**src/rtl/uart_pkg.sv**
```systemverilog
// Shared UART definitions for uart_tx / uart_rx.
//   rx_state_t      : receiver FSM states
//   cycles_per_bit  : clock cycles per serial bit (integer division)
//   parity_of       : parity bit a transmitter sends for a data word
//                     (data zero-extended to 9 bits; odd selects odd parity)
package uart_pkg;

  typedef enum logic [2:0] {
    RX_IDLE,
    RX_START,
    RX_DATA,
    RX_PARITY,
    RX_STOP,
    RX_WAIT_HIGH
  } rx_state_t;

  function automatic int cycles_per_bit(int clk_freq, int baud_rate);
    return clk_freq / baud_rate;
  endfunction

  function automatic logic parity_of(logic [8:0] data, logic odd);
    return (^data) ^ odd;
  endfunction

endpackage

```
**src/rtl/uart_rx_sync.sv**
```systemverilog
// Two-flop synchroniser for asynchronous inputs; idles (resets) high.
//   clk, rst_n : clock, async active-low reset
//   d          : asynchronous input
//   q          : synchronised output (second flop)
module uart_rx_sync #(
  parameter int W = 1
) (
  input  logic         clk,
  input  logic         rst_n,
  input  logic [W-1:0] d,
  output logic [W-1:0] q
);

  logic [W-1:0] meta;

  always_ff @(posedge clk or negedge rst_n) begin
    if (!rst_n) begin
      meta <= '1;
      q    <= '1;
    end else begin
      meta <= d;
      q    <= meta;
    end
  end

endmodule

```
**src/rtl/uart_rx.sv**
```systemverilog
// UART receiver: synchronises rx_serial, samples mid-bit, reassembles an
// LSB-first word, checks parity/stop and holds the result in a one-entry
// valid/ready output register.
//   clk, rst_n   : clock, async active-low reset
//   rx_serial    : asynchronous serial line (idle high)
//   rx_data      : received word, stable while rx_valid
//   rx_valid     : output register holds a frame
//   rx_ready     : consumer accepts when rx_valid && rx_ready
//   parity_err   : parity mismatch for the held frame
//   frame_err    : stop bit sampled low for the held frame
//   overrun_err  : one-cycle pulse when a completed frame is dropped
//   busy         : FSM is not idle
module uart_rx
  import uart_pkg::*;
#(
  parameter int CLK_FREQ   = 100_000_000,
  parameter int BAUD_RATE  = 115_200,
  parameter int DATA_BITS  = 8,
  parameter int PARITY_EN  = 1,
  parameter int PARITY_ODD = 0
) (
  input  logic                 clk,
  input  logic                 rst_n,
  input  logic                 rx_serial,
  output logic [DATA_BITS-1:0] rx_data,
  output logic                 rx_valid,
  input  logic                 rx_ready,
  output logic                 parity_err,
  output logic                 frame_err,
  output logic                 overrun_err,
  output logic                 busy
);

  localparam int CPB  = cycles_per_bit(CLK_FREQ, BAUD_RATE);
  localparam int HALF = CPB / 2;
  localparam int CW   = (CPB > 1) ? $clog2(CPB) : 1;
  localparam int IW   = $clog2(DATA_BITS);

  localparam logic [CW-1:0] CNT_LAST = CW'(CPB - 1);
  localparam logic [CW-1:0] CNT_HALF = CW'(HALF - 1);
  localparam logic [IW-1:0] IDX_LAST = IW'(DATA_BITS - 1);
  localparam logic          ODD      = (PARITY_ODD != 0);

  logic                 rx_s;
  rx_state_t            state;
  logic [CW-1:0]        cnt;
  logic [IW-1:0]        idx;
  logic [DATA_BITS-1:0] shreg;
  logic                 par_err_q;
  logic                 frm_err_q;
  logic                 done_q;     // frame finished on the previous edge

  uart_rx_sync #(.W(1)) u_sync (
    .clk   (clk),
    .rst_n (rst_n),
    .d     (rx_serial),
    .q     (rx_s)
  );

  // Receive FSM. Counter free-runs and is cleared on every transition
  // (including the DATA self-loop at each bit boundary).
  always_ff @(posedge clk or negedge rst_n) begin
    if (!rst_n) begin
      state     <= RX_IDLE;
      cnt       <= '0;
      idx       <= '0;
      shreg     <= '0;
      par_err_q <= 1'b0;
      frm_err_q <= 1'b0;
      done_q    <= 1'b0;
      busy      <= 1'b0;
    end else begin
      cnt    <= cnt + CW'(1);
      done_q <= 1'b0;
      case (state)
        RX_IDLE: if (!rx_s) begin
          state <= RX_START;
          cnt   <= '0;
          busy  <= 1'b1;
        end
        RX_START: if (cnt == CNT_HALF) begin
          cnt <= '0;
          if (!rx_s) begin
            state     <= RX_DATA;
            idx       <= '0;
            par_err_q <= 1'b0;
            frm_err_q <= 1'b0;
          end else begin
            // glitch shorter than half a bit
            state <= RX_IDLE;
            busy  <= 1'b0;
          end
        end
        RX_DATA: if (cnt == CNT_LAST) begin
          cnt        <= '0;
          shreg[idx] <= rx_s;
          if (idx == IDX_LAST) state <= (PARITY_EN != 0) ? RX_PARITY : RX_STOP;
          else                 idx   <= idx + IW'(1);
        end
        RX_PARITY: if (cnt == CNT_LAST) begin
          cnt       <= '0;
          par_err_q <= (rx_s != parity_of(9'(shreg), ODD));
          state     <= RX_STOP;
        end
        RX_STOP: if (cnt == CNT_LAST) begin
          cnt       <= '0;
          done_q    <= 1'b1;
          frm_err_q <= !rx_s;
          if (rx_s) begin
            state <= RX_IDLE;
            busy  <= 1'b0;
          end else begin
            state <= RX_WAIT_HIGH;
          end
        end
        RX_WAIT_HIGH: if (rx_s) begin
          // line held low (break) must not be read as more frames
          state <= RX_IDLE;
          cnt   <= '0;
          busy  <= 1'b0;
        end
        default: begin
          state <= RX_IDLE;
          cnt   <= '0;
          busy  <= 1'b0;
        end
      endcase
    end
  end

  // One-entry output register. A new frame may load in the same cycle the
  // held one is accepted; otherwise it is dropped and flagged.
  always_ff @(posedge clk or negedge rst_n) begin
    if (!rst_n) begin
      rx_data     <= '0;
      rx_valid    <= 1'b0;
      parity_err  <= 1'b0;
      frame_err   <= 1'b0;
      overrun_err <= 1'b0;
    end else begin
      overrun_err <= 1'b0;
      if (done_q) begin
        if (!rx_valid || rx_ready) begin
          rx_data    <= shreg;
          parity_err <= par_err_q;
          frame_err  <= frm_err_q;
          rx_valid   <= 1'b1;
        end else begin
          overrun_err <= 1'b1;
        end
      end else if (rx_valid && rx_ready) begin
        rx_valid <= 1'b0;
      end
    end
  end

endmodule

```
**config.mk**
```make
export PLATFORM = asap7
export DESIGN_NAME = uart_rx
export DESIGN_NICKNAME = d
export VERILOG_FILES = /design/src/rtl/uart_pkg.sv /design/src/rtl/uart_rx_sync.sv /design/src/rtl/uart_rx.sv
export SDC_FILE = /design/constraint.sdc
export NUM_CORES = 1
export LEC_CHECK = 0
export ABC_AREA = 1
export BUFFER_PORTS_ARGS = -buffer_cell BUFx2_ASAP7_75t_R
export CORE_MARGIN = 2
export CORE_UTILIZATION = 50
export CORNER = TC
export CTS_CLUSTER_DIAMETER = 40
export DETAILED_ROUTE_END_ITERATION = 10
export PLACE_DENSITY = 0.77
export SKIP_CTS_REPAIR_TIMING = 1
export SYNTH_ARGS = -nofsm -noshare
export SYNTH_HDL_FRONTEND = slang
export SYNTH_SLANG_ARGS = --single-unit
```
**constraint.sdc**
```tcl
# times in ps, capacitances in fF
create_clock -name clk -period 280 [get_ports clk]
set_input_delay 28 -clock clk [delete_from_list [all_inputs] [get_ports clk]]
set_output_delay 28 -clock clk [all_outputs]
set_load 1 [all_outputs]
```
**asap7_excerpts/config.mk**
```make
# Some lines of asap7/config.mk
# A value set with ?= is a default, which the design's own settings replace.
export DONT_USE_CELLS          = *x1p*_ASAP7* *xp*_ASAP7*
export DONT_USE_CELLS          += SDF* ICG*
export PLACE_DENSITY ?= 0.60
export MIN_ROUTING_LAYER       ?= M2
export MIN_CLK_ROUTING_LAYER   ?= M4
export MAX_ROUTING_LAYER       ?= M7
```
**asap7_excerpts/tech.lef**
```lef
# Some lines of asap7/lef/asap7_tech_1x_201209.lef
LAYER M2
  TYPE ROUTING ;
  DIRECTION HORIZONTAL ;
  WIDTH 0.018 ;
  PITCH 0.045 0.036 ;
END M2
LAYER M3
  TYPE ROUTING ;
  DIRECTION VERTICAL ;
  PITCH 0.036 ;
  WIDTH 0.018 ;
END M3
LAYER M4
  TYPE ROUTING ;
  DIRECTION HORIZONTAL ;
  PITCH 0.048 ;
  WIDTH 0.024 ;
END M4
LAYER M5
  TYPE ROUTING ;
  DIRECTION VERTICAL ;
  PITCH 0.048 ;
  WIDTH 0.024 ;
END M5
LAYER M6
  TYPE ROUTING ;
  DIRECTION HORIZONTAL ;
  PITCH 0.064 ;
  WIDTH 0.032 ;
END M6
LAYER M7
  TYPE ROUTING ;
  DIRECTION VERTICAL ;
  PITCH 0.064 ;
  WIDTH 0.032 ;
  TYPE ROUTING ;
  DIRECTION VERTICAL ;
END M7
# Some lines of asap7/lef/asap7sc7p5t_28_R_1x_220121a.lef
SITE asap7sc7p5t
  CLASS CORE ;
  SIZE 0.054 BY 0.270 ;
END asap7sc7p5t
```
**asap7_excerpts/setRC.tcl**
```tcl
# Some lines of asap7/setRC.tcl
# kohm/um and fF/um, for estimates until the routed wires are extracted.
set_layer_rc -layer M2 -resistance 4.62311E-02 -capacitance 1.84542E-01
set_layer_rc -layer M3 -resistance 3.63251E-02 -capacitance 1.53955E-01
set_layer_rc -layer M4 -resistance 2.03083E-02 -capacitance 1.89434E-01
set_layer_rc -layer M5 -resistance 1.93005E-02 -capacitance 1.71593E-01
set_layer_rc -layer M6 -resistance 1.18619E-02 -capacitance 1.76146E-01
set_layer_rc -layer M7 -resistance 1.25311E-02 -capacitance 1.47030E-01
set_wire_rc -signal -resistance 3.23151E-02 -capacitance 1.73323E-01
set_wire_rc -clock -resistance 5.13971E-02 -capacitance 1.44549E-01
```
**asap7_excerpts/cells.lib**
```liberty
/* An excerpt, not the whole library; the values are those that the flow read. It holds, for a
   selection of cell families, the type with the most instances after synthesis (run 1). It also
   covers part of the worst setup path after layout (run 1). Some of that path's arcs have their
   delay table, in full. Where several tables fit an arc's edges, the slowest sets its delay; tables
   that set no delay on this path are left out. Further tables are examples, with their first few
   index points only. Units and nominal conditions, the same in each file, are given once.
   Everything else is left out. */
/* asap7/lib/NLDM/asap7sc7p5t_AO_RVT_TT_nldm_211120.lib.gz */
library (asap7sc7p5t_AO_RVT_TT_nldm_211120) {
  delay_model : table_lookup;
  capacitive_load_unit (1,ff);
  leakage_power_unit : "1pW";
  time_unit : "1ps";
  voltage_unit : "1V";
  input_threshold_pct_fall : 50;
  input_threshold_pct_rise : 50;
  nom_temperature : 25;
  nom_voltage : 0.7;
  output_threshold_pct_fall : 50;
  output_threshold_pct_rise : 50;
  slew_lower_threshold_pct_fall : 10;
  slew_lower_threshold_pct_rise : 10;
  slew_upper_threshold_pct_fall : 90;
  slew_upper_threshold_pct_rise : 90;
  operating_conditions (PVT_0P7V_25C) {
    process : 1;
    temperature : 25;
    voltage : 0.7;
  }
  cell (AO21x1_ASAP7_75t_R) {
    area : 0.08748;
    leakage_power () {
      value : 121.333;
    }
    pin (Y) {
      direction : output;
      function : "(A1 * A2) + (B)";
      max_capacitance : 46.08;
    }
    pin (A1) {
      direction : input;
      capacitance : 0.556025;
    }
    pin (A2) {
      direction : input;
      capacitance : 0.57002;
    }
    pin (B) {
      direction : input;
      capacitance : 0.570737;
    }
  }
}
/* asap7/lib/NLDM/asap7sc7p5t_INVBUF_RVT_TT_nldm_220122.lib.gz */
library (asap7sc7p5t_INVBUF_RVT_TT_nldm_211120) {
  lu_table_template (delay_template_7x7_x1) {
    variable_1 : input_net_transition;
    variable_2 : total_output_net_capacitance;
  }
  cell (BUFx3_ASAP7_75t_R) {
    area : 0.08748;
    pin (Y) {
      direction : output;
      function : "A";
      max_capacitance : 92.16;
      timing () {
        related_pin : "A";
        timing_sense : positive_unate;
        timing_type : combinational;
        cell_fall (delay_template_7x7_x1) {
          index_1 ("5, 10, 20, 40, 80, 160, 320");
          index_2 ("1.44, 2.88, 5.76, 11.52, 23.04, 46.08, 92.16");
          values ( \
            "16.6395, 18.8667, 22.6254, 29.2754, 41.9648, 67.0208, 116.975", \
            "18.3329, 20.5664, 24.3236, 30.9962, 43.6936, 68.7655, 118.733", \
            "22.0225, 24.2364, 27.9728, 34.4761, 47.1618, 72.2073, 122.171", \
            "28.2286, 30.5576, 34.4179, 41.1153, 53.6814, 78.6843, 128.637", \
            "36.802, 39.3076, 43.3931, 50.3196, 63.009, 88.0221, 137.98", \
            "48.5232, 51.374, 55.7983, 62.9923, 75.8811, 100.929, 150.946", \
            "64.3952, 67.6884, 72.6856, 80.5673, 93.6845, 118.575, 168.232" \
          );
        }
      }
    }
    pin (A) {
      direction : input;
      capacitance : 0.62959;
    }
  }
  cell (INVx1_ASAP7_75t_R) {
    area : 0.04374;
    leakage_power () {
      value : 51.1588;
    }
    pin (Y) {
      direction : output;
      function : "!A";
      max_capacitance : 46.08;
    }
    pin (A) {
      direction : input;
      capacitance : 0.619928;
    }
  }
}
/* asap7/lib/NLDM/asap7sc7p5t_OA_RVT_TT_nldm_211120.lib.gz */
library (asap7sc7p5t_OA_RVT_TT_nldm_211120) {
  lu_table_template (delay_template_7x7_x1) {
    variable_1 : input_net_transition;
    variable_2 : total_output_net_capacitance;
  }
  cell (OAI21x1_ASAP7_75t_R) {
    area : 0.11664;
    pin (Y) {
      direction : output;
      function : "(!A1 * !A2) + (!B)";
      max_capacitance : 46.08;
      timing () {
        related_pin : "B";
        timing_sense : negative_unate;
        timing_type : combinational;
        when : "(!A1 * A2)";
        cell_fall (delay_template_7x7_x1) {
          index_1 ("5, 10, 20, 40, 80, 160, 320");
          index_2 ("0.72, 1.44, 2.88, 5.76, 11.52, 23.04, 46.08");
          values ( \
            "8.22744, 10.3949, 14.5718, 22.8155, 39.2879, 71.8663, 137.19", \
            "9.81541, 11.8825, 16.1018, 24.424, 40.7615, 73.4679, 138.733", \
            "12.418, 15.0063, 19.373, 27.5656, 44.0847, 76.5652, 142.019", \
            "15.9785, 19.4435, 25.0625, 34.3845, 50.7779, 83.1818, 148.368", \
            "20.6534, 25.3402, 32.9824, 45.1841, 64.108, 96.8758, 162.109", \
            "26.772, 32.9743, 43.1117, 59.5788, 85.2036, 123.983, 189.428", \
            "34.6669, 42.8067, 56.4126, 78.2367, 112.787, 164.733, 242.815" \
          );
        }
      }
    }
    pin (A1) {
      direction : input;
      capacitance : 1.1124;
    }
    pin (A2) {
      direction : input;
      capacitance : 0.952497;
    }
    pin (B) {
      direction : input;
      capacitance : 1.25069;
    }
  }
}
/* asap7/lib/NLDM/asap7sc7p5t_SEQ_RVT_TT_nldm_220123.lib */
library (asap7sc7p5t_SEQ_RVT_TT_nldm_220123) {
  power_lut_template (passive_power_template_7x1) {
    variable_1 : input_transition_time;
  }
  cell (DFFASRHQNx1_ASAP7_75t_R) {
    area : 0.37908;
    leakage_power () {
      value : 288.555;
    }
    pin (QN) {
      direction : output;
      function : "IQN";
      max_capacitance : 46.08;
    }
    pin (CLK) {
      direction : input;
      capacitance : 0.462899;
      internal_power () {
        when : "(!D * !RESETN * !SETN * !QN)";
        rise_power (passive_power_template_7x1) {
          index_1 ("5, 10");
          values ( \
            "0.267014, 0.264108" \
          );
        }
      }
    }
    pin (D) {
      direction : input;
      capacitance : 0.561679;
    }
    pin (RESETN) {
      direction : input;
      capacitance : 0.73979;
    }
    pin (SETN) {
      direction : input;
      capacitance : 1.07945;
    }
    ff (IQN,IQNN) {
      clear : "!SETN";
      clocked_on : "CLK";
      next_state : "!D";
      preset : "!RESETN";
    }
  }
}
/* asap7/lib/NLDM/asap7sc7p5t_SIMPLE_RVT_TT_nldm_211120.lib.gz */
library (asap7sc7p5t_SIMPLE_RVT_TT_nldm_211120) {
  lu_table_template (delay_template_7x7_x1) {
    variable_1 : input_net_transition;
    variable_2 : total_output_net_capacitance;
  }
  power_lut_template (power_template_7x7_x1) {
    variable_1 : input_transition_time;
    variable_2 : total_output_net_capacitance;
  }
  cell (NAND2x1_ASAP7_75t_R) {
    area : 0.08748;
    leakage_power () {
      value : 91.2355;
    }
    pin (Y) {
      direction : output;
      function : "(!A) + (!B)";
      max_capacitance : 46.08;
      timing () {
        related_pin : "B";
        timing_sense : negative_unate;
        timing_type : combinational;
        cell_fall (delay_template_7x7_x1) {
          index_1 ("5, 10, 20, 40, 80, 160, 320");
          index_2 ("0.72, 1.44, 2.88, 5.76, 11.52, 23.04, 46.08");
          values ( \
            "6.5223, 8.65977, 12.8212, 21.0656, 37.5115, 70.413, 136.198", \
            "8.14373, 10.2745, 14.4145, 22.6994, 39.1016, 72.107, 137.834", \
            "10.2158, 13.1088, 17.7457, 25.9856, 42.3784, 75.3163, 141.036", \
            "12.9037, 16.8992, 23.1671, 32.7547, 49.335, 82.1571, 147.899", \
            "15.9811, 21.3879, 30.0204, 43.0511, 62.8081, 95.4389, 161.352", \
            "19.2702, 26.6206, 38.4652, 56.308, 82.4591, 122.475, 188.335", \
            "21.6028, 31.7518, 47.6553, 72.2157, 108.6, 161.703, 241.635" \
          );
        }
      }
    }
    pin (A) {
      direction : input;
      capacitance : 0.990183;
    }
    pin (B) {
      direction : input;
      capacitance : 0.990331;
    }
  }
  cell (NOR2x1_ASAP7_75t_R) {
    area : 0.08748;
    leakage_power () {
      value : 82.0628;
    }
    pin (Y) {
      direction : output;
      function : "(!A * !B)";
      max_capacitance : 46.08;
      internal_power () {
        related_pin : "B";
        rise_power (power_template_7x7_x1) {
          index_1 ("5, 10");
          index_2 ("0.72, 1.44");
          values ( \
            "0.228081, 0.232551", \
            "0.22085, 0.227728" \
          );
        }
      }
    }
    pin (A) {
      direction : input;
      capacitance : 1.00136;
    }
    pin (B) {
      direction : input;
      capacitance : 1.01718;
    }
  }
}
```
Word level (Yosys, flattened, before mapping)

Index checks and enable logic that the tools add are counted.

Register bits: 42
Bits of input ports: 4
Output and inout port bits: 13
Word-level logic and storage cells: 101

Add/subtract/negate cells: 2
Magnitude comparators: 2
Equality and inequality tests: 19
Muxes and demuxes: 41
Bitwise logic cells: 1
Reduce and logical (&&, ||, !) cells: 21

Operators by type and width:

| operator                                                               | number |
|---|---|
| 10-bit two-way mux                                                     | 4 |
| 10-bit case mux with 4 select lines                                    | 1 |
| 3-bit two-way mux                                                      | 12 |
| 3-bit case mux with 6 select lines                                     | 1 |
| 1-bit two-way mux                                                      | 16 |
| 2-bit != test, second input constant                                   | 8 |
| 4-bit AND reduction                                                    | 3 |
| 10-bit by 1-bit adder with 10-bit output, second input constant        | 1 |
| 10-bit equality test, second input constant                            | 1 |
| 10-bit by 9-bit equality test with 1-bit output, second input constant | 1 |
| 3-bit equality test, second input constant                             | 3 |
| 9-bit XOR reduction                                                    | 1 |
| 8-bit bitwise mux                                                      | 1 |
| 2-bit nonzero test                                                     | 4 |
| 7-bit AND reduction                                                    | 1 |
| 3-bit by 2-bit equality test with 1-bit output, second input constant  | 2 |
| 3-bit case mux with 2 select lines                                     | 1 |
| 2-bit AND reduction                                                    | 3 |
| 1-bit case mux with 5 select lines                                     | 1 |
| 5-bit AND reduction                                                    | 1 |
| 3-bit by 4-bit < comparator with 1-bit output, second input constant   | 1 |
| 2-bit by 1-bit != test with 1-bit output, second input constant        | 2 |
| 1-bit case mux with 2 select lines                                     | 2 |
| 3-bit by 1-bit adder with 3-bit output, second input constant          | 1 |
| other kinds (12)                                                       | 14 |

Longest topological paths before layout

Gate-level depths: netlist (run 1).

Depth in word-level cells: 5
Mapped depth: 9

Modules after synthesis

From an unflattened synthesis (run 1), not the netlist that was laid out.

Cells, all modules: 294
Area, all modules: 39.453 um2

Modules (own cells, without submodules):

| module       | times used | cells an instance | area an instance (um2) | sequential area each (um2) |
|---|---|---|---|---|
| uart_rx      | 1          | 289               | 38.506                 | 15.163 |
| uart_rx_sync | 1          | 5                 | 0.948                  | 0.758 |

Least setup slack after synthesis (run 1)

Ideal clock, no wire load.

Path kind: flip-flop to flip-flop
Start point: reg state[2]
End point: reg cnt[9]
Library setup time: 28.3 ps
Arrival time: 244.3 ps
Data required time: 251.7 ps
Slack: 7.4 ps
Stages on the path, launching flop included: 8
Path buffers: 0
Period minus slack after synthesis: 272.6 ps
Path through: DFFASRHQNx1 INVx3 NAND2x1 NOR2x1 OAI21x1 NAND3x2 NOR2x2 AOI21x1

Word-level cells in the longest chain between the ends: 3
Elaborated cells on any way between the ends: 8

RTL lines:

| item                                                                                  | line          | text |
|---|---|---|
| start: declaration                                                                    | uart_rx.sv:45 | `rx_state_t state;` |
| start signal: assignment                                                              | uart_rx.sv:97 | `if (idx == IDX_LAST) state <= (PARITY_EN != 0) ? RX_PARITY : RX_STOP;` |
| 3-bit equality test or 3-bit by 2-bit equality test with 1-bit output (tied branches) | uart_rx.sv:75 | `case (state)` |
| 3-bit OR reduction (no line)                                                          | --            |  |
| 10-bit case mux with 4 select lines (*)                                               | uart_rx.sv:75 |  |
| end signal: assignment                                                                | uart_rx.sv:73 | `cnt <= cnt + CW'(1);` |
| end: declaration                                                                      | uart_rx.sv:46 | `logic [CW-1:0] cnt;` |

Mark *: on every way between the ends. The rest lies on a longest branch, timed or not.
A chain may end at the register's enable or synchronous reset.

Worst setup path in the final report (run 1)

Start point: reg state[2]
End point: reg state[0]

Word-level cells in the longest chain between the ends: 3
Elaborated cells on any way between the ends: 15

RTL lines:

| item                                                                                | line |
|---|---|
| 3-bit equality test (tied with other cells)                                         | uart_rx.sv:75 |
| 2-bit by 1-bit != test with 1-bit output (no line) or 2-bit != test (tied branches) | -- |
| 7-bit AND reduction (no line)                                                       | -- |

Several ways; a longest one is shown, not always the timed one.

Cells and area after synthesis (run 1), for the excerpt's cell types

Cells by type:

| library cell                  | number | area of all instances (um2) |
|---|---|---|
| DFFASRHQNx1                   | 42     | 15.921 |
| NOR2x1                        | 42     | 3.674 |
| INVx1                         | 42     | 1.837 |
| NAND2x1                       | 26     | 2.274 |
| AO21x1                        | 21     | 1.837 |
| OAI21x1                       | 15     | 1.750 |
| BUFx3                         | 1      | 0.087 |
| types not in the excerpt (18) | 81     | 10.133 |
| all cells                     | 270    | 37.514 |

Worst setup path after layout (run 1), arc by arc

Loads are pin plus wire capacitance. Wire resistance can move a delay away from a plain table lookup.

Path kind: flip-flop to flip-flop
Launch clock arrival: 54.9 ps

Arc by arc:

| library cell | arc     | edge in and out | wire delay to the input (ps) | slew at the input (ps) | load capacitance (fF) | cell delay (ps) |
|---|---|---|---|---|---|---|
| DFFASRHQNx1  | CLK->QN | rise->fall      | 0.0                          | 39.3                   | 1.67                  | 70.1 |
| BUFx3        | A->Y    | fall->fall      | 0.0                          | 29.6                   | 3.49                  | 27.9 |
| INVx3        | A->Y    | fall->rise      | 0.3                          | 13.4                   | 1.69                  | 8.5 |
| NAND2x1      | B->Y    | rise->fall      | 0.1                          | 9.1                    | 2.25                  | 12.2 |
| NOR2x1       | B->Y    | fall->rise      | 0.2                          | 17.9                   | 3.05                  | 21.4 |
| OAI21x1      | B->Y    | rise->fall      | 0.5                          | 33.6                   | 3.58                  | 25.2 |
| NAND3x2      | C->Y    | fall->rise      | 0.4                          | 32.0                   | 5.11                  | 32.0 |
| BUFx4f       | A->Y    | rise->rise      | 0.3                          | 38.1                   | 5.54                  | 29.0 |
| NOR3x1       | A->Y    | rise->fall      | 0.5                          | 17.3                   | 1.07                  | 13.7 |
| NOR2x1       | B->Y    | fall->rise      | 0.1                          | 19.4                   | 0.63                  | 11.7 |

Arrival time: 309.2 ps
Data required time: 319.1 ps
Slack: 9.9 ps

==> flow_summary.yaml, run 1 <==
status:
  run_status: "finished with violations"
  violations: "hold timing"
synthesis:
  yosys_warnings: 1
  combinational_family_with_the_most_area_after_synthesis: "simple AND/OR/NAND/NOR gates"
  synthSimpleGateAreaFrac_pct: 32.8
  mappedNetlistArea_um2: 37.5
  synth_top_area_cell: "DFFASRHQNx1"
  synth_top_cells_by_count: "DFFASRHQNx1, INVx1, NOR2x1"
  synthesis.instances: 270
  synthAdderAreaFrac_pct: 0
  synth_compound_area_share_pct: 13.4
  ys_types: 25
  syn-mean-instance-area_um2: 0.139
  area_share_of_the_leading_cell_type_in_the_synthesized_netlist_pct: 42.4
  postSynth.asyncResetShare_pct: 100
  yosys_register_bits: 42
  synth-main-ff-cell: "DFFASRHQNx1"
  post_synth_main_area_contributors: "DFFASRHQNx1, NOR2x1, NAND2x1, NOR3x1, AO21x1"
  synthXorXnorAreaFrac_pct: 4.70
  synth_seq_area_share_pct: 42.4
timing:
  slew_headroom_pct: 59.7
  setup_viol_count_final: 0
  worst_hold_slack_ps: -1.01
  finalClockSkew_ps: 6.11
  max_slew.worst_pin.slew_ps: 129
  slew_violations: 0
  finalCritPeriodShare_pct: 96.5
  post-route-min-period_ps: 270
  finalHoldViolCount: 1
  fmax_ghz: 3.70
  layout_setup_ws_ps: 9.88
clock_network:
  clk_latency_ps: 56
  numClockSinks: 42
  cts.root.buffer_cell: "BUFx2"
  ctsLongestPathBuffers: 2
  tritoncts: "done"
  ctsHtreeMaxLevel: 2
  cts_made_buffers: 5
  clkTransAtPathRegs_ps: 41
detailed_routing:
  drt_first_pass_iters: 3
  wirelength_m2_um: 230
  route.detailed.wl_per_inst_um: 1.38
  dr.first_iter.drc_count: 21
  top_layer_used: "M5"
  m3_wire_length_um: 316
  drc: 0
  vias_per_cell: 5.65
  vias: 2420
  route.final.wire_length_um: 591
  antenna_left: 0
  m4_wirelength_um: 32
worst_setup_path:
  critical_path_class: "flip-flop to flip-flop"
  end_kind: "flip-flop"
  cp_data_required_time_ps: 319
  worst-endpoint-arrival_ps: 309
  setup.worst_path.start_class: "flip-flop"
  timing.critical_path.fanout_max: 4
power_and_ir_drop:
  vdd_ir_drop_max_uv: 2310
  total_leakage_power_nw: 39.2
  power.density_cell_area_nw_per_um2: 5130
global_routing:
  maximum_number_of_pins_on_one_net_before_global_route_repair: 29
  global_route_wire_length_before_repair_um: 985
  grt_overflow: 0
  first_global_vias: 2289
  total_routing_usage_reported_by_global_routing_pct: 4.53
final_layout:
  total_inserted_antenna_cells: 0
  final_core_util_pct: 63.9
  post_route_cells_drive_above_1_share_pct: 26.5
  nNetsFinal: 369
  synthToLayoutAreaGrowth_pct: 22.3
  layoutNonFillerInstCount: 428
place:
  globalplace.congestion: 0.524
  place.port_buffers: 16
  dp.cells: 407
  dp_hpwl_um: 465
  dp_slack_ps: 8.69
hold_path:
  holdCritPathClass: "input port to async pin"
floorplan:
  chipWidth_um: 12.7
  dieHeight_um: 12.7
  placement_rows: 31
  start_util_pct: 52.2
  boundaryPins: 17
  floorplan.die_area_um2: 160
  core-area_um2: 71.9
flow_run:
  max_cap_violations: 0
[power by group]
| group | switching, mW | internal (mW) |
|---|---|---|
| Clock | 0.0590 | 0.0468 |
| Combinational | 0.0107 | 0.00307 |
| Sequential | 0.000376 | 0.115 |
[flip-flops by register name (all words and copies together), names as in the netlist]
name and flops:
busy 1, shreg 8, frm_err_q 1, parity_err 1
rx_valid 1, done_q 1, u_sync.q 1, rx_data 8
cnt 10, par_err_q 1, u_sync.meta 1, frame_err 1
state 3, overrun_err 1, idx 3
[worst max-delay path, cell delays in order, from the launching register on]
cell and delay [ps]:
DFFASRHQNx1 70, BUFx3 28, INVx3 9, NAND2x1 12, NOR2x1 21, OAI21x1 25
NAND3x2 32, BUFx4f 29, NOR3x1 14, NOR2x1 12
[cells by family (layout without fill, tap and decap cells)]
kind of cell              after synthesis  after routing
other                                   1             42
AOI/OAI and AO/OA                      49             49
xor gates and xnor gates               11             11
and+or+nand+nor                       116            117
DFF                                    42             42
buffers and inverters                  51            105
[per-stage QoR]
| step | area (um^2) | TNS (ps) | total power [mW] |
|---|---|---|---|
| finish | 45.9 | 0 | 0.235 |
| global route | 45.9 | -0.788 | 0.244 |
| CTS | 44.8 | 0 | 0.236 |
| detailed placement | 44.0 | 0 | 0.133 |
| global placement | 44.0 | 0 | 0.133 |
| floorplan | 39.3 | 0 | 0.128 |
[placed cells by master, fill, tap and decap left out, types with 2 or more instances in the layout]
cell type,n
AO21x1,20
BUFx3,27
AND3x1,8
XNOR2x2,3
NAND2x1,26
XOR2x2,8
BUFx2,26
NAND2x2,2
DFFASRHQNx1,42
OA21x2,6
NOR3x1,13
OAI21x1,15
NAND3x1,8
OR3x1,3
INVx3,3
INVx1,42
NOR2x2,3
INVx2,2
AND2x2,8
TIEHIx1,42
AOI21x1,7
NOR2x1,43
[routing by layer]
| layer | up-vias | track usage, % |
|---|---|---|
| M4 | 11 | 1.27 |
| M7 | - | 0 |
| M5 | 0 | 1.47 |
| M6 | 0 | 0 |
| M3 | 70 | 9.97 |
| M1 | 988 | - |
| M2 | 1351 | 9.12 |
[final cells by class]
class,count,area (um^2)
sequential,42,15.9
inverter,47,2.17
timing repair buffer,50,4.16
clock inverter,1,0.0875
tap,62,1.81
tie,42,1.84
clock buffer,7,0.744
fill,368,26.0
multi-input combinational,177,19.2
[path summary, 6_finish.rpt]
check	startpoint	endpoint	slack (ps)	cells past startpoint
worst max-delay path	state[2]	state[0]	10	9
worst min-delay path	rst_n	parity_err	-1	2
worst max register to register	state[2]	state[0]	10	9
worst min register to register	u_sync.meta	u_sync.q	44	1
max in group asynchronous	rst_n	rx_data[0]	194	3
min in group clk	rx_ready	overrun_err	4	4
No activity file was read; power rests on OpenSTA's default activity.
==> run 2: changes to the inputs <==
==> constraint.sdc (replaced) <==
# times in ps, capacitances in fF
create_clock -name clk -period 280 [get_ports clk]
set_input_delay 42 -clock clk [delete_from_list [all_inputs] [get_ports clk]]
set_output_delay 42 -clock clk [all_outputs]
set_load 1 [all_outputs]
==> run 2 against run 1 <==
  * The flow now finishes without violations
  * Clock skew rose by 0.63 ps
  * Sequential power barely moved
  * Flip-flop and latch count did not move
  * Routed wire length fell by 2.9%
  * Final cell count fell by 0.70%
  * Die area did not move
  * Combinational power fell by 4%
  * Worst setup slack got worse by 0.13 ps
  * Clock power barely moved
  * Critical endpoint is now state[2]
  * Highest routed layer unchanged
==> flow_summary.yaml, run 2 (synthesis gave the netlist of run 1 again) <==
status:
  run_status: "finished clean"
final_layout:
  final_core_util_pct: 64.0
  flip_flop_count_of_the_largest_register_after_layout: 10
  post_route_cells_drive_above_1_share_pct: 26.7
  nFillCells: 387
  synthToLayoutAreaGrowth_pct: 22.7
  total_inserted_antenna_cells: 0
  nNetsFinal: 366
  finalInstanceArea_um2: 46.0
  top_register: "cnt"
  largest_registers: "cnt: 10 flops, rx_data: 8 flops, shreg: 8 flops"
  most_frequent_cells_in_the_layout: "INVx1, NOR2x1, DFFASRHQNx1, TIEHIx1, BUFx3"
floorplan:
  start_util_pct: 52.2
  boundaryPins: 17
  floorplan.die_area_um2: 160
  chipWidth_um: 12.7
  core-area_um2: 71.9
  dieHeight_um: 12.7
  placement_rows: 31
timing:
  finalCritPeriodShare_pct: 96.5
  post-route-min-period_ps: 270
  totalNegativeSetupSlack_ps: 0
  finalClockSkew_ps: 6.74
  fmax_ghz: 3.70
  slew_headroom_pct: 57.9
  max_slew.worst_pin.slew_ps: 135
  slew_violations: 0
  finalHoldViolCount: 0
  grt_setup_unrepaired: "yes"
  setup_viol_count_final: 0
clock_network:
  clkTransAtPathRegs_ps: 38
  cts_made_buffers: 5
  tritoncts: "done"
  ctsLongestPathBuffers: 2
  cts.root.buffer_cell: "BUFx2"
  numClockSinks: 42
  ctsHtreeMaxLevel: 2
  clk_latency_ps: 56
worst_setup_path:
  cp_slowest_cell: "DFFASRHQNx1"
  rr_endpoint: "state[2]"
  critical_path_class: "flip-flop to flip-flop"
  r2r_cells: 9
  cp_data_required_time_ps: 317
  timing.critical_path.fanout_max: 5
  critical_path_buf_inv_count: 3
  r2r_slack_ps: 10
  timing.critical_path.depth: 9
  critical-path-top-delay-family: "simple AND/OR/NAND/NOR gates"
  setup.worst_path.start_class: "flip-flop"
  end_kind: "flip-flop"
  critical_path.cell_chain: "BUFx3 -> NOR2x1 -> NAND3x1 -> OAI21x1 -> BUFx6f -> NAND3x2 -> BUFx6f -> NOR3x1 -> NOR2x1"
  reg2reg_launch_point: "cnt[5]"
  worst-endpoint-arrival_ps: 308
  critPathMaxStageDelay_ps: 75
power_and_ir_drop:
  vdd_ir_drop_max_uv: 2230
  total_leakage_power_nw: 39.4
  power.sequential.fraction_pct: 49.4
  internal_power_component_uw: 165
  netSwitchingFraction_pct: 29.6
  power_switching_uw: 69.5
  power.density_cell_area_nw_per_um2: 5100
  p_comb_share_pct: 5.7
  p_clk_share_pct: 45.0
global_routing:
  maximum_number_of_pins_on_one_net_before_global_route_repair: 29
  groute.layer.m2.usage_pct: 9.09
  total_routing_usage_reported_by_global_routing_pct: 4.42
  global_route.peak_usage_layer: "M3"
  grt.m4_usage_pct: 1.44
  grt_overflow: 0
  first_global_vias: 2262
  global_route_wire_length_before_repair_um: 972
  use_m3_pct: 9.75
detailed_routing:
  route.final.wire_length_um: 574
  dr.first_iter.drc_count: 42
  drc: 0
  vias: 2413
  route.detailed.wl_per_inst_um: 1.35
  antenna_left: 0
  drt_first_pass_iters: 3
  vias_per_cell: 5.68
place:
  dp_hpwl_um: 454
  placed_area_um2: 43.9
  globalplace.congestion: 0.515
  place.port_buffers: 16
hold_path:
  holdCritPathClass: "input port to async pin"
flow_run:
  max_cap_violations: 0
## run 2: stage by stage
step / instances / hold slack, ps / setup WS (ps) / power (mW)
floorplan: 311 / 15.3 / 7.42 / 0.128
global placement: 406 / 46.9 / 8.82 / 0.133
detailed placement: 406 / 47.5 / 1.98 / 0.133
CTS: 414 / -20.3 / -4.16 / 0.236
global route: 425 / 0.482 / -1.26 / 0.242
finish: 425 / 0.0830 / 9.75 / 0.235
## run 2: routing by layer
metal / up-vias / wire, um
M6: 0 / 0
M1: 981 / -
M7: - / 0
M2: 1327 / 217
M3: 93 / 311
M5: 0 / 10
M4: 12 / 34
## run 2: layout make-up
class | count | area, um^2 | share of cell area (%)
clock buffers | 7 | 0.744 | 1.62
flip-flops and latches | 42 | 15.9 | 34.6
tie cells | 42 | 1.84 | 3.99
multi-input cells | 177 | 19.4 | 42.2
inverters | 47 | 2.17 | 4.72
repair buffers | 47 | 4.02 | 8.75
clock inverters | 1 | 0.0875 | 0.190
well taps | 62 | 1.81 | 3.93
## run 2: power by group through the flow
stage | Clock (mW) | Combinational (mW) | Sequential [mW]
after floorplan | 0 | 0.00781 | 0.120
after CTS | 0.107 | 0.0129 | 0.116
after global placement | 0 | 0.0128 | 0.120
after detailed placement | 0 | 0.0128 | 0.120
after global routing | 0.112 | 0.0144 | 0.116
final | 0.105 | 0.0133 | 0.116
## run 2: how the worst max path moves through the flow
stage / from / end / slack [ps]
global placement: state[2] / state[1] / 9
finish: cnt[5] / state[2] / 10
CTS: cnt[0] / cnt[9] / -4
floorplan: state[2] / cnt[9] / 7
global route: cnt[6] / state[2] / -1
detailed placement: cnt[0] / cnt[9] / 2
==> run 3: changes to the inputs <==
--- a/config.mk
+++ b/config.mk
@@ -7,12 +7,14 @@
 export LEC_CHECK = 0
 export ABC_AREA = 1
 export BUFFER_PORTS_ARGS = -buffer_cell BUFx2_ASAP7_75t_R
+export CELL_PAD_IN_SITES_DETAIL_PLACEMENT = 1
+export CELL_PAD_IN_SITES_GLOBAL_PLACEMENT = 2
 export CORE_MARGIN = 2
-export CORE_UTILIZATION = 50
+export CORE_UTILIZATION = 37
 export CORNER = TC
 export CTS_CLUSTER_DIAMETER = 40
 export DETAILED_ROUTE_END_ITERATION = 10
-export PLACE_DENSITY = 0.77
+export PLACE_DENSITY = 0.82
 export SKIP_CTS_REPAIR_TIMING = 1
 export SYNTH_ARGS = -nofsm -noshare
 export SYNTH_HDL_FRONTEND = slang
==> constraint.sdc (replaced) <==
# times in ps, capacitances in fF
create_clock -name clk -period 220 [get_ports clk]
set_input_delay 33 -clock clk [delete_from_list [all_inputs] [get_ports clk]]
set_output_delay 33 -clock clk [all_outputs]
set_load 1 [all_outputs]
==> run 3 against run 2 <==
  * Largest power group unchanged
  * Critical endpoint is now idx[1]
  * Via count grew 7.9%
  * Clock skew shrank 0.29 ps
  * Largest cell class unchanged
  * The flow now finishes with violations (setup timing)
  * Die area grew 23%
  * Register-to-register slack lost 64 ps
==> flow_summary.yaml, run 3 (synthesis gave the netlist of run 1 again) <==
floorplan:
  chipWidth_um: 14.1
  boundaryPins: 17
  start_util_pct: 38.6
  dieHeight_um: 14.1
  placement_rows: 36
  core-area_um2: 97.1
  floorplan.die_area_um2: 198
power_and_ir_drop:
  power.sequential.fraction_pct: 48.2
  total_leakage_power_nw: 50.0
  p_comb_share_pct: 6.5
  netSwitchingFraction_pct: 30.6
  p_clk_share_pct: 45.3
  power_switching_uw: 93.6
  vdd_ir_drop_max_uv: 1750
  power.density_cell_area_nw_per_um2: 5930
  fin_total_pwr_uw: 305
  internal_power_component_uw: 212
place:
  place.port_buffers: 16
  placed_area_um2: 47.5
  globalplace.congestion: 0.556
  dp_hpwl_um: 554
  dp_slack_ps: -46.8
  dp.cells: 446
timing:
  post-route-min-period_ps: 274
  finalHoldViolCount: 0
  fmax_ghz: 3.65
  finalCritPeriodShare_pct: 125
  slew_headroom_pct: 79.1
  finalClockSkew_ps: 6.45
  max_slew.worst_pin.slew_ps: 66.8
  grt_setup_unrepaired: "yes"
  worst_hold_slack_ps: 2.85
  slew_violations: 0
  setup_viol_count_final: 27
  totalNegativeSetupSlack_ps: -1113
  layout_setup_ws_ps: -54.2
clock_network:
  tritoncts: "done"
  cts.root.buffer_cell: "BUFx2"
  cts_made_buffers: 5
  numClockSinks: 42
  ctsHtreeMaxLevel: 2
  clk_latency_ps: 57
  clkTransAtPathRegs_ps: 41
  ctsLongestPathBuffers: 2
final_layout:
  flip_flop_count_of_the_largest_register_after_layout: 10
  top_register: "cnt"
  final_core_util_pct: 53.0
  synthToLayoutAreaGrowth_pct: 37.2
  largest_registers: "cnt: 10 flops, rx_data: 8 flops, shreg: 8 flops"
  finalInstanceArea_um2: 51.5
  commonest_non_fill_non_tap_cell_in_the_layout: "BUFx3"
  nNetsFinal: 409
  layoutNonFillerInstCount: 478
  most_frequent_cells_in_the_layout: "BUFx3, DFFASRHQNx1, TIEHIx1"
  total_inserted_antenna_cells: 0
  post_route_cells_drive_above_1_share_pct: 36.9
detailed_routing:
  vias: 2604
  route.detailed.wl_per_inst_um: 1.53
  drt_first_pass_iters: 2
  drc: 0
  antenna_left: 0
  route.final.wire_length_um: 733
  dr.first_iter.drc_count: 20
  vias_per_cell: 5.45
status:
  run_status: "finished with violations"
  violations: "setup timing"
worst_setup_path:
  cp_data_required_time_ps: 257
  timing.critical_path.fanout_max: 4
  critical_path_class: "flip-flop to flip-flop"
  rr_endpoint: "idx[1]"
  r2r_slack_ps: -54
  end_kind: "flip-flop"
  r2r_cells: 9
  setup.worst_path.start_class: "flip-flop"
  worst-endpoint-arrival_ps: 312
  reg2reg_launch_point: "state[2]"
global_routing:
  grt_overflow: 0
  first_global_vias: 2485
  total_routing_usage_reported_by_global_routing_pct: 4.28
  global_route_wire_length_before_repair_mm: 1.11
  maximum_number_of_pins_on_one_net_before_global_route_repair: 24
hold_path:
  hold_depth: 3
  worstHoldEndpoint: "u_sync.meta"
  holdCritPathClass: "input port to flip-flop"
  worst_hold_path_startpoint: "rx_serial"
flow_run:
  max_cap_violations: 0
## run 3: changes by cell type in the layout (fill, tap and decap cells not counted), sizes merged
| cell | change |
|---|---|
| BUF | +43 |
## run 3: worst max-delay path by stage
stage              from      to  slack, ps  depth (start not counted)
3_3_place_gp     cnt[6]  cnt[9]        -46                          7
6_report       state[2]  idx[1]        -54                          9
5_1_grt        state[2]  cnt[5]        -62                          7
4_1_cts          cnt[0]  cnt[9]        -50                          7
2_1_floorplan  state[2]  cnt[9]        -52                          7
3_5_place_dp     cnt[6]  cnt[9]        -47                          7
## run 3: per-layer routing
| layer | part of all wire, % | track usage [%] | routed length [um] |
|---|---|---|---|
| M3 | 55 | 9.55 | 406 |
| M4 | 3.3 | 0.981 | 24 |
| M7 | 0 | 0 | 0 |
| M5 | 1.6 | 1.23 | 12 |
| M2 | 40 | 8.86 | 290 |
| M6 | 0 | 0 | 0 |
## run 3: worst max-delay path: stages, from the launching register on
cell	delay, ps
DFFASRHQNx1	86
BUFx3	32
AND3x4	27
BUFx3	20
NAND2x1	12
NAND2x1	15
INVx2	16
BUFx6f	25
NAND3x2	12
OAI21x1	9
## run 3: power by group through the flow
stage                     Combinational [mW]  Sequential, mW  Clock [mW]
after floorplan                      0.00992           0.153           0
after global placement                0.0173           0.153           0
after detailed placement              0.0174           0.153           0
after CTS                             0.0174           0.147       0.141
after global routing                  0.0214           0.147       0.147
final                                 0.0199           0.147       0.138
## run 3: final cells by class
class,count,area (um^2)
clock inverter,1,0.0875
inverter,47,2.22
tap,72,2.10
multi-input combinational,177,20.4
clock buffer,7,0.744
tie,42,1.84
sequential,42,15.9
timing repair buffer,90,8.12
fill,696,45.7
